$ cat src/rtl/div_radix2.sv
// Iterative radix-2 restoring divider for RV64M DIV/DIVU/REM/REMU and W variants.
// Optional DIV_FAST_EN: divide-by-zero and |dividend| < |divisor| retire straight from IDLE.
module div_radix2 (
   input  logic        clk,
   input  logic        rst,
   input  logic [63:0] operand1,
   input  logic [63:0] operand2,
   input  logic [2:0]  div_op,
   input  logic        req_valid,
   output logic        req_ready,
   output logic        resp_valid,
   output logic [63:0] resp_result
);

   typedef enum logic [1:0] {IDLE, CALC, FIX, DONE} state_t;

   state_t      state;
   logic [5:0]  cnt;
   logic [63:0] rem, quo, dvs, a_orig;
   logic        op_rem, op_w, q_neg, r_neg, dz;

   // request decode: width extension, signs and magnitudes
   logic        req_uns, req_w, sa, sb, req_dz;
   logic [63:0] a_ext, b_ext, a_mag, b_mag;

   always_comb begin
      req_uns = div_op[0];
      req_w   = div_op[2];
      if (req_w) begin
         a_ext = req_uns ? {32'b0, operand1[31:0]} : {{32{operand1[31]}}, operand1[31:0]};
         b_ext = req_uns ? {32'b0, operand2[31:0]} : {{32{operand2[31]}}, operand2[31:0]};
      end else begin
         a_ext = operand1;
         b_ext = operand2;
      end
      sa     = !req_uns && a_ext[63];
      sb     = !req_uns && b_ext[63];
      a_mag  = sa ? -a_ext : a_ext;
      b_mag  = sb ? -b_ext : b_ext;
      req_dz = (b_ext == 64'd0);
   end

   // one restoring step; a passing 65-bit trial leaves a difference below the divisor
   logic [64:0] r_sh;
   logic        ge;
   logic [63:0] rem_nxt, quo_nxt;

   always_comb begin
      r_sh    = {rem, quo[63]};
      ge      = (r_sh >= {1'b0, dvs});
      rem_nxt = ge ? (r_sh[63:0] - dvs) : r_sh[63:0];
      quo_nxt = {quo[62:0], ge};
   end

   logic [63:0] q_fix, r_fix, sel, fix_res;

   always_comb begin
      q_fix = q_neg ? -quo : quo;
      r_fix = r_neg ? -rem : rem;
      if (dz) begin
         q_fix = '1;
         r_fix = a_orig;
      end
      sel     = op_rem ? r_fix : q_fix;
      fix_res = op_w ? {{32{sel[31]}}, sel[31:0]} : sel;
   end

`ifdef DIV_FAST_EN
   logic        fast_hit;
   logic [63:0] fast_sel, fast_res;

   always_comb begin
      fast_hit = req_dz || (a_mag < b_mag);
      fast_sel = div_op[1] ? a_ext : (req_dz ? '1 : '0);
      fast_res = req_w ? {{32{fast_sel[31]}}, fast_sel[31:0]} : fast_sel;
   end
`endif

   always_ff @(posedge clk or negedge rst) begin
      if (!rst) begin
         state       <= IDLE;
         cnt         <= '0;
         rem         <= '0;
         quo         <= '0;
         dvs         <= '0;
         a_orig      <= '0;
         op_rem      <= 1'b0;
         op_w        <= 1'b0;
         q_neg       <= 1'b0;
         r_neg       <= 1'b0;
         dz          <= 1'b0;
         resp_result <= '0;
      end else begin
         case (state)
            IDLE: if (req_valid) begin
               op_rem <= div_op[1];
               op_w   <= req_w;
               q_neg  <= sa ^ sb;
               r_neg  <= sa;
               dz     <= req_dz;
               a_orig <= a_ext;
               dvs    <= b_mag;
               rem    <= '0;
               // W dividends are parked in the top half so 32 steps consume them
               quo    <= req_w ? {a_mag[31:0], 32'b0} : a_mag;
               cnt    <= req_w ? 6'd31 : 6'd63;
`ifdef DIV_FAST_EN
               if (fast_hit) begin
                  resp_result <= fast_res;
                  state       <= DONE;
               end else begin
                  state <= CALC;
               end
`else
               state  <= CALC;
`endif
            end
            CALC: begin
               rem <= rem_nxt;
               quo <= quo_nxt;
               if (cnt == 6'd0) state <= FIX;
               else             cnt   <= cnt - 6'd1;
            end
            FIX: begin
               resp_result <= fix_res;
               state       <= DONE;
            end
            default: state <= IDLE;
         endcase
      end
   end

   assign req_ready  = (state == IDLE);
   assign resp_valid = (state == DONE);

endmodule

$ cat config.mk
export PLATFORM = asap7
export DESIGN_NAME = div_radix2
export DESIGN_NICKNAME = d
export VERILOG_FILES = /design/src/rtl/div_radix2.sv
export SDC_FILE = /design/constraint.sdc
export NUM_CORES = 1
export LEC_CHECK = 0
export BUFFER_PORTS_ARGS = -buffer_cell BUFx2_ASAP7_75t_R
export CAP_MARGIN = 20
export CORE_MARGIN = 1.5
export CORE_UTILIZATION = 30
export CORNER = BC
export CTS_CLUSTER_SIZE = 28
export DETAILED_ROUTE_END_ITERATION = 7
export RECOVER_POWER = 100
export SLEW_MARGIN = 25
export SYNTH_ARGS = -nofsm -noshare
export SYNTH_HDL_FRONTEND = slang
export SYNTH_SLANG_ARGS = --single-unit
export TNS_END_PERCENT = 10
$ cat constraint.sdc
# times in ps, capacitances in fF
create_clock -name clk -period 400 [get_ports clk]
set_clock_uncertainty 10 [all_clocks]
set_input_delay 20 -clock clk [delete_from_list [all_inputs] [get_ports clk]]
set_output_delay 20 -clock clk [all_outputs]
set_load 3 [all_outputs]
# After elaboration in Yosys (flattened, before gate mapping)
# Index checks and enable logic that the tools add are counted.
# Widths: inputs -> output; s select.
totals:
  ff_bits: 333
  input_bits: 134
  out_inout_bits: 66
  wordCells: 62
op_classes:
  n_addsub: 6
  magnitude_cmp: 1
  eq_ne: 6
  muxes: 25
  bitwise_logic: 1
  n_reduce_logical: 11
op_table:
  columns: ["operator", "count"]
  rows:
  - ["$mux 64", 16]
  - ["$neg 64->64", 4]
  - ["$pmux 64 s2", 2]
  - ["$ge 65x64->1", 1]
  - ["$logic_not 64->1", 1]
  - ["$sub 64x64->64", 1]
  - ["$mux 6", 3]
  - ["$pmux 6 s2", 1]
  - ["$logic_not 6->1", 1]
  - ["$ne 2x2->1 const B", 3]
  - ["$pmux 2 s3", 1]
  - ["$reduce_and 2->1", 3]
  - ["$sub 6x1->6 const B", 1]
  - ["$eq 2x2->1 const B", 2]
  - ["$mux 2", 2]
  - ["$reduce_and 3->1", 1]
  - ["$eq 2x1->1 const B", 1]
  - ["$logic_and 1x1->1", 2]
  - ["$logic_not 2->1", 1]
  - ["$reduce_bool 2->1", 1]
  - ["$logic_not 1->1", 1]
  - ["$xor 1x1->1", 1]

# Longest topological paths before layout
# Gate-level depths: netlist (run 1).
depth:
  ltp_word: 7
  mapped_depth: 15

# Worst setup path before layout (run 1)
# Ideal clock, no wire load.
synth_path:
  path_kind: "register to register"
  from: "register rem[0]"
  to: "register resp_result[61]"
  t_arrival_ps: 366.6
  required_time_ps: 375.2
  slack_ps: 8.6
  path_stages_with_launch: 15
  n_path_buf: 2
  period_less_slack_ps: 391.4
  cell_sequence: "DFFASRHQNx1 > BUFx2 > AND5x1 > AND4x1 > BUFx2 > AND4x1 > AO21x1 > OA21x2 > OA21x2 > OA211x2 > XNOR2x2 > AO21x1 > NAND2x1 > AND3x1 > OA222x2"
synth_between:
  elab_chain_len: 5
synth_rtl:
  columns: ["item", "line_no", "rtl"]
  rows:
  - ["start: declaration", "19", "logic [63:0] rem, quo, dvs, a_orig;"]
  - ["start signal: assignment", "119", "rem <= rem_nxt;"]
  - ["$neg 64->64", "59", "r_fix = r_neg ? -rem : rem;"]
  - ["$mux 64", "59", null]
  - ["$mux 64", "60", "if (dz) begin"]
  - ["$mux 64", "64", "sel = op_rem ? r_fix : q_fix;"]
  - ["$mux 64", "65", "fix_res = op_w ? {{32{sel[31]}}, sel[31:0]} : sel;"]
  - ["end signal: assignment", "125", "resp_result <= fix_res;"]
  - ["end: declaration", "12", "output logic [63:0] resp_result"]
# No other way between the ends.
# A chain may end at the register's enable or synchronous reset.

# Worst setup path after layout (run 1)
layout_path:
  from: "register rem[3]"
  to: "register resp_result[61]"
# Same word-level chain as after synthesis.

==> metrics, run 1 <==
gr usage total 9.749%; Antenna diodes 0; First-pass DRT Iterations 5; GP Congestion 0.6349; final critical-path required period 388.1 ps; internal power 0.008623 W; pin count of the biggest net entering global routing 76; Ports 200; Slew Limit Fails 17; crit share post-route 97.03%; dpl ws 8.273 ps; cts bufs inserted 20; Top delay family on crit path simple AND/OR/NAND/NOR gates; Worst-path clk slew 19 ps; RSZ-0062 raised after global routing no; Synth Warn # 1; r2r setup slk 12 ps; Final WS setup 11.89 ps; synthesized area 439.5 sq um; failing checks slew limit; Fin. Hold Viols 0; Fill cells 7044; DRC Markers 0; clock share of power 7.1%; synth cell count leaders AO21x1, DFFASRHQNx1, XNOR2x2, AND2x2, OA21x2; run status finished, violations left; Final Non-Filler Cells 4767; CP Cell Sequence AND5x1 -> BUFx2 -> AND4x1 -> AND4x1 -> AO21x1 -> OA21x2 -> OA21x2 -> OA211x2 -> XNOR2x2 -> AO21x1 -> NAND2x1 -> AND3x1 -> OA222x2; Routed Antenna Nets 0; Worst Max-Slew Pin Slew 327.3 ps; H-tree depth 1; ys flop type DFFASRHQNx1; critical path class reg2reg; Netlist cell types 52; Yosys reg bits 333; Sink Count 333; max-cap violation count 0; nets 4535; asr flop ratio synth 100.0%; Sequential Power Share 19.8%; critical path arrival 435 ps; slew margin rel. -2.296%; Die X 41.27 um; Die H 41.27 um; share of layout cells above drive strength 1 47.94%; design area 522.9 sq um; final setup fails 0; number of buffers added on ports 199; cts-stage hold buffer count 514; post-DP HPWL 11010 um; top-count cell post-synth AO21x1; Worst Path Max Fanout 5; NetSw 0.006080 W; Slowest Stage Delay on Critical Path 44 ps; Hold Path Class in2reg; Critical Path RT 447 ps; setup bufs post-CTS 0; top cells by area, synth DFFASRHQNx1, XNOR2x2, AO21x1; crit start category register; fmax 2577 MHz; Setup TNS 0 ps; GR Overflow Total 0; Worst VDD drop 0.008042 V; part of the power in combinational logic 73.1%; DR iter-0 viols 1031; Initial Utilization 30.19%; post-cts repair resize count 0; Synth top area share 28.72%; via total after detailed routing 38.63k; CORE AREA 1455 sq um; Clock Latency Late Sink 76 ps; Post-Synthesis Cells 3384; fin util 35.93%; std cell rows 141; Worst Path Buf+Inv 1; dpl cell area 478.3 sq um; clk root buf BUFx8; Crit. End Element register; global-route wire length before repair 20630 um; Sw Share 41.35%; Mean Syn Cell Area 0.1299 sq um; Max clock buf depth 3; number of global-route vias before repair 32.65k; vias per cell 8.103; P per Cell Area 28120 nW/um^2; Area growth syn-to-layout 18.99%; placed cell count 4216; TritonCTS clock tree built; wire per inst 3.035 um; Yosys top cell by area DFFASRHQNx1; part of the Yosys area used for sequential elements 28.72%; crit path max-delay cell type DFFASRHQNx1; total wire length 14470 um; leakage power 308.3 nW; die area 1703 sq um
kinds of logic after synthesis:
logic type | Yosys count | share of synthesized area, %
other cells | 1 | 0.009953
buf+inv | 459 | 6.436
compound gates | 1187 | 29.24
flops | 333 | 28.72
fa+ha+maj | 33 | 1.002
xor+xnor | 361 | 13.18
simple gates | 1010 | 21.41
power by group through the flow:
stage	combinational [W]	clock (W)	sequential, W
global route	0.0111	0.00109	0.00295
floorplan	0.00896	0	0.00277
CTS	0.0107	0.00105	0.00290
finish	0.0108	0.00105	0.00291
global placement	0.0103	0	0.00292
detailed placement	0.0104	0	0.00293
placed cells by master (no fill, tap or decap), drive strengths merged, types with 79 or more instances in the layout:
cell	instances
NOR2	122
AO21	499
NAND2	140
BUF	938
INV	218
TIEHI	333
AND3	124
OA21	255
XOR2	79
OA211	84
AND2	270
DFFASRHQN	333
OR3	110
XNOR2	282
OR2	81
final cells by class:
type | count | area [sq um] | share of cell area [%]
multi-input cells | 2591 | 284.8 | 54.47
tie cells | 333 | 14.57 | 2.785
inverters | 212 | 9.273 | 1.773
repair buffers | 909 | 69.24 | 13.24
clock buffers | 29 | 7.611 | 1.455
flip-flops and latches | 333 | 126.2 | 24.14
well taps | 353 | 10.29 | 1.968
clock inverters | 7 | 0.8748 | 0.1673
tightest hold or removal path, stage by stage:
cell    delay [ps]
BUFx2           10
BUFx2           15
BUFx2           15
AO21x1          22
OA21x2          19
routing by layer:
layer,GRT usage (%),part of all wire [%],up-vias,wire [um]
M2,24.08,38,21936,5453
M4,2.284,12,248,1700
M6,0,0.14,2,20
M7,0,0.0069,-,1
M3,19.50,48,2800,6922
M1,-,-,13633,-
M5,1.603,2.6,10,372
metrics by stage:
| step | hold slack, ps | total power (W) |
|---|---|---|
| floorplan | -6.904 | 0.01173 |
| finish | 5.001 | 0.01470 |
| CTS | 0.1302 | 0.01464 |
| global route | 2.276 | 0.01512 |
| detailed placement | 15.79 | 0.01329 |
| global placement | 16.64 | 0.01324 |
final timing paths:
| check | startpoint | to | depth (start not counted) |
|---|---|---|---|
| max in group asynchronous | rst | resp_result[5]$_DFFE_PN0P_ | 7 |
| min in group asynchronous | rst | dvs[40]$_DFFE_PN0P_ | 6 |
| setup / recovery | rem[3]$_DFFE_PN0P_ | resp_result[61]$_DFFE_PN0P_ | 13 |
| hold reg to reg | a_orig[37]$_DFFE_PN0P_ | a_orig[37]$_DFFE_PN0P_ | 1 |
| hold / removal | operand1[34] | a_orig[34]$_DFFE_PN0P_ | 5 |
| setup reg to reg | rem[3]$_DFFE_PN0P_ | resp_result[61]$_DFFE_PN0P_ | 13 |
sequential cells by signal, summed over array words and instances (netlist names):
register,cells
dz,1
op_w,1
state,2
r_neg,1
op_rem,1
quo,64
q_neg,1
rem,64
cnt,6
a_orig,64
resp_result,64
dvs,64
Note: power is estimated with default switching activity, not from simulation.
==> inputs of run 2 (changes only) <==
- CELL_PAD_IN_SITES_DETAIL_PLACEMENT: default -> 0
- CELL_PAD_IN_SITES_GLOBAL_PLACEMENT: default -> 1
- PLACE_DENSITY_LB_ADDON: default -> 0.1
==> metrics, run 2 (synthesized netlist as in run 1, its figures left out) <==
run status finished, violations left; failing checks slew limit; RSZ-0062 raised after global routing no; Worst Path Max Fanout 5 (unchanged); Slew Limit Fails 20 (+3); CORE AREA 1455 sq um (unchanged); global-route wire length before repair 22800 um (+11%); slew margin rel. -4.064% (-1.8 points); FF/Latch Area 126.2 sq um (unchanged); Critical Path RT 447 ps (about the same); nets 4595 (+1.3%); total power 0.01504 W (+2.3%); share of layout cells above drive strength 1 48.66% (+0.72 points); via total after detailed routing 38.39k (-0.63%); critical path arrival 441 ps (+7 ps); post-DP HPWL 12380 um (+12%); Die H 41.27 um (unchanged); Area growth syn-to-layout 20.29%; Hold Path Class in2reg; First-pass DRT Iterations 4 (-1); Slowest Stage Delay on Critical Path 46 ps (+2 ps); Sequential Power Share 19.3% (-0.5 points); Routed Antenna Nets 0 (unchanged); cts bufs inserted 23 (+15%); TritonCTS clock tree built; internal power 0.008758 W (+1.6%); DR iter-0 viols 913 (-11%); area taken by multi-input logic gates 284.8 sq um (unchanged); GP Congestion 0.5917 (-6.8%); max-cap violation count 0 (unchanged); leakage power 312.7 nW (+1.4%); Fill cells 7681 (+9.0%); Final Non-Filler Cells 4829 (+1.3%); Fin. Hold Viols 0 (unchanged); final critical-path required period 394.0 ps (+5.908 ps); crit share post-route 98.51% (+1.5 points); gr usage total 11.07% (+1.3 points); total wire length 16400 um (+13%); wire per inst 3.396 um (+12%); post-cts repair resize count 0 (unchanged); placed cell count 4245 (+0.69%); final setup fails 0 (unchanged); std cell rows 141 (unchanged); crit path max-delay cell type OR5x1; CP Cell Sequence BUFx2 -> BUFx2 -> OR5x1 -> OR3x2 -> OR5x2 -> OR3x1 -> OR2x4 -> OR4x1 -> OR3x2 -> OR3x2 -> AO21x2 -> BUFx2 -> NOR2x1 -> BUFx2 -> AND4x1 -> BUFx2 -> AO21x1 -> BUFx2; most used cell along the critical path BUFx2; Crit. End Element register; Worst Max-Slew Pin Slew 333.0 ps (+5.660 ps); GR Overflow Total 0 (unchanged); Max clock buf depth 3 (unchanged); Die X 41.27 um (unchanged); Clock Latency Late Sink 77 ps (about the same); pin count of the biggest net entering global routing 72 (-5.3%); DRC Markers 0 (unchanged); number of global-route vias before repair 33.06k (+1.3%); critical path class in2reg; NetSw 0.006281 W (+3.3%); Initial Utilization 30.19% (unchanged); P per Cell Area 28450 nW/um^2 (+1.2%); most frequent cells in the layout BUFx2, AO21x1, DFFASRHQNx1, TIEHIx1, XNOR2x2; Sink Count 333 (unchanged); Worst VDD drop 0.007775 V (-3.3%); fmax 2538 MHz (-1.5%); Worst-path clk slew 14 ps (-5 ps); Antenna diodes 0 (unchanged); clock share of power 7.6% (+0.5 points); die area 1703 sq um (unchanged); number of buffers added on ports 199 (unchanged); clk root buf BUFx8; H-tree depth 1 (unchanged); vias per cell 7.949 (-1.9%); Sw Share 41.77% (+0.41 points); crit start category input port; most common cell after layout, fill and taps aside BUFx2; part of the power in combinational logic 73.2% (about the same); Ports 200 (unchanged)
[run 2: cell types whose count changed in the layout (fill, tap and decap cells not counted)]
cell	before	now
INVx3	1	4
OR3x1	98	99
BUFx12	2	4
AO21x1	497	496
BUFx4	0	1
CKINVDCx5p33	1	2
BUFx8	7	4
BUFx3	149	178
INVx5	3	5
BUFx6f	11	10
OR3x2	5	4
AO21x2	2	3
BUFx2	751	777
BUFx16f	18	20
[run 2: path summary, 6_finish.rpt]
path	startpoint	to	slack [ps]	depth (start not counted)
setup / recovery	operand2[3]	dz$_DFFE_PN0P_	6	18
hold / removal	operand1[62]	quo[62]$_DFFE_PN0P_	7	7
setup reg to reg	state[1]$_DFFE_PN0P_	dvs[11]$_DFFE_PN0P_	11	5
hold reg to reg	resp_result[0]$_DFFE_PN0P_	resp_result[0]$_DFFE_PN0P_	28	1
max in group asynchronous	rst	resp_result[20]$_DFFE_PN0P_	143	9
min in group asynchronous	rst	dvs[44]$_DFFE_PN0P_	10	7
[run 2: critical path, delay by kind of cell]
kind | cells | cell delay (ps)
buf+inv | 6 | 81
compound gates | 2 | 34
simple gates | 10 | 298
[run 2: power by group through the flow]
stage,clock network [W],registers (W),logic (W)
floorplan,0,0.00277,0.00896
CTS,0.00116,0.00291,0.0110
global route,0.00119,0.00295,0.0114
global placement,0,0.00294,0.0107
detailed placement,0,0.00293,0.0107
finish,0.00114,0.00290,0.0110
[run 2: timing repair]
| action | CTS | global route |
|---|---|---|
| setup endpoints to repair | 0 | 1 |
| endpoints found under the hold margin | 433 | 11 |
| setup buffers | 0 | 2 |
| hold buffers | 537 | 2 |
[run 2: routing by layer]
metal,global-route usage (%),routed length [um]
M2,27.78,7101
M3,23.08,8136
M4,1.693,954
M5,0.9782,209
M6,0,0
M7,0,0
[run 2: final cells by class]
type	count	area share (%)
well taps	353	1.947
flip-flops and latches	333	23.88
multi-input cells	2591	53.88
repair buffers	966	13.96
clock inverters	13	0.3061
clock buffers	28	1.522
inverters	212	1.754
tie cells	333	2.755
[run 2: per-stage QoR]
step | setup WS, ps | TNS, ps | area, sq um | utilization, % | hold slack [ps]
floorplan | 8.553 | 0 | 454.0 | - | -6.904
global placement | 0.8391 | 0 | 481.0 | 33.05 | 22.85
detailed placement | -0.4990 | -0.4990 | 481.0 | 33.05 | 22.94
CTS | 15.37 | 0 | 529.8 | 36.40 | 0.06551
global route | 3.130 | 0 | 528.6 | 36.32 | 0.7043
finish | 5.978 | 0 | 528.6 | 36.32 | 7.177
==> inputs of run 3 (changes only) <==
- CORE_UTILIZATION: 30 -> 45
==> metrics, run 3 (synthesized netlist as in run 1, its figures left out) <==
gr usage total 13.98% (+2.9 points); H-tree depth 1 (unchanged); r2r setup slk 0.9 ps (-10 ps); Routed Antenna Nets 0 (unchanged); most frequent cells in the layout BUFx2, AO21x1, DFFASRHQNx1, TIEHIx1, XNOR2x2; critical path arrival 446 ps (+4 ps); final critical-path required period 399.1 ps (+5.107 ps); wire per inst 3.093 um (-8.9%); fmax 2505 MHz (-1.3%); crit share post-route 99.78% (+1.3 points); GP Congestion 0.6513 (+10%); clk root buf BUFx8; Final Non-Filler Cells 4634 (-4.0%); share of layout cells above drive strength 1 47.10% (-1.6 points); Worst Hold Path Cells 5 (-2); worst r2r path cells 12 (+7); Worst Path Buf+Inv 2 (-4); Antenna diodes 0 (unchanged); TritonCTS clock tree built; Die X 34.25 um (-17%); placed cell count 4149 (-2.3%); global-route wire length before repair 20570 um (-9.8%); std cell rows 115 (-18%); Crit. End Element register; GR Overflow Total 0 (unchanged); Area growth syn-to-layout 17.37%; CORE AREA 969.1 sq um (-33%); Critical Path RT 447 ps (about the same); CP Cell Sequence INVx1 -> AND2x2 -> MAJx2 -> AO21x1 -> MAJx2 -> MAJx2 -> OA21x2 -> OR3x1 -> AO21x2 -> BUFx3 -> NAND3x1 -> AO32x1; dpl ws -0.08832 ps (+0.4107 ps); Worst Max-Slew Pin Slew 295.5 ps (-37.46 ps); P per Cell Area 28470 nW/um^2 (about the same); slew margin rel. 7.643% (+12 points); most used cell along the critical path MAJx2; number of global-route vias before repair 33.45k (+1.2%); DRC Markers 0 (unchanged); Hold Crit Start operand1[62]; Hold Path Class in2reg; Fin. Hold Viols 0 (unchanged); Fill cells 5326 (-31%); crit path max-delay cell type DFFASRHQNx1; Worst VDD drop 0.008804 V (+13%); post-DP HPWL 10700 um (-14%); via total after detailed routing 38.51k (+0.32%); Top delay family on crit path compound AO/OA/AOI/OAI gates; run status finished, final reports clean; Slowest Stage Delay on Critical Path 53 ps (+7 ps); cts bufs inserted 21 (-8.7%); die area 1173 sq um (-31%); Slew Limit Fails 0 (-100%); First-pass DRT Iterations 6 (+2); Die H 34.25 um (-17%); pin count of the biggest net entering global routing 63 (-13%); crit start category register; Max clock buf depth 3 (unchanged); total wire length 14340 um (-13%); nets 4467 (-2.8%); fin util 53.22% (+17 points); Worst Path Max Fanout 30 (+25); DR iter-0 viols 1027 (+12%); r2r endpoint rem[11]$_DFFE_PN0P_; critical path class reg2reg; Worst-path clk slew 14 ps (about the same); number of buffers added on ports 199 (unchanged); RSZ-0062 raised after global routing no; leakage power 305.1 nW (-2.4%); final setup fails 0 (unchanged); Sink Count 333 (unchanged); Ports 200 (unchanged); Clock Latency Late Sink 73 ps (-4 ps); worst r2r src rem[58]$_DFFE_PN0P_; most common cell after layout, fill and taps aside BUFx2; max-cap violation count 0 (unchanged); Min-Delay Endpoint a_orig[62]$_DFFE_PN0P_; vias per cell 8.310 (+4.5%); Initial Utilization 45.35% (+15 points); Final WS setup 0.8706 ps (-5.107 ps)
==> run 3: cell count changes in the layout (fill, tap and decap cells not counted), sizes merged <==
cell     change
BUF        -123
CKINVDC      -2
INV          -5
==> run 3: power breakdown <==
part / switching [W] / leakage (nW) / internal (W)
registers: 0.000721 / 38.7 / 0.00220
clock network: 0.000492 / 7.97 / 0.000551
logic: 0.00489 / 258 / 0.00584
total: 0.00610 / 305 / 0.00859
==> run 3: per-layer routing <==
metal	up-vias	routed length, um	global-route usage, %
M7	-	12	0.1083
M3	2868	7065	29.01
M5	8	465	2.855
M6	2	18	0.005192
M4	294	1636	3.255
M2	21838	5136	32.73
M1	13498	-	-
==> run 3: layout make-up <==
cell class | instances | area (sq um) | area share (%)
tie | 333 | 14.57 | 2.824
sequential | 333 | 126.2 | 24.47
tap | 288 | 8.398 | 1.628
clock buffer | 31 | 7.815 | 1.515
clock inverter | 6 | 0.4666 | 0.09045
inverter | 212 | 9.273 | 1.798
multi-input combinational | 2591 | 284.8 | 55.21
timing repair buffer | 840 | 64.27 | 12.46
==> run 3: worst max path at each step <==
stage	start	to	depth (start not counted)
after floorplan	rem[0]$_DFFE_PN0P_	resp_result[61]$_DFFE_PN0P_	14
after global placement	operand2[4]	dvs[56]$_DFFE_PN0P_	13
after detailed placement	operand2[2]	dvs[56]$_DFFE_PN0P_	13
after CTS	rem[59]$_DFFE_PN0P_	rem[13]$_DFFE_PN0P_	11
after global routing	rem[58]$_DFFE_PN0P_	rem[13]$_DFFE_PN0P_	12
final	rem[58]$_DFFE_PN0P_	rem[11]$_DFFE_PN0P_	12
==> run 3: metrics by stage <==
stage / TNS, ps / hold WS (ps) / cell area [sq um] / power, W
finish: 0 / 4.670 / 515.8 / 0.01469
global route: 0 / 0.4795 / 515.8 / 0.01511
CTS: 0 / 0.01880 / 516.7 / 0.01462
detailed placement: -0.08832 / 21.42 / 476.1 / 0.01333
global placement: 0 / 20.38 / 476.1 / 0.01326
floorplan: 0 / -6.904 / 454.0 / 0.01173
==> run 3: timing repair <==
item                                    4_1_cts  5_1_grt
setup buffers                                 0        3
endpoints found under the hold margin       379        7
hold buffers                                443        2
resized for setup                             0        0
endpoints found under the setup margin        0       19
==> run 3: worst register-to-register path, stage by stage (launching register included) <==
cell and delay, ps:
DFFASRHQNx1 53, INVx1 24, AND2x2 25, MAJx2 22, AO21x1 27, MAJx2 25
MAJx2 20, OA21x2 17, OR3x1 24, AO21x2 27, BUFx3 30, NAND3x1 60
AO32x1 21
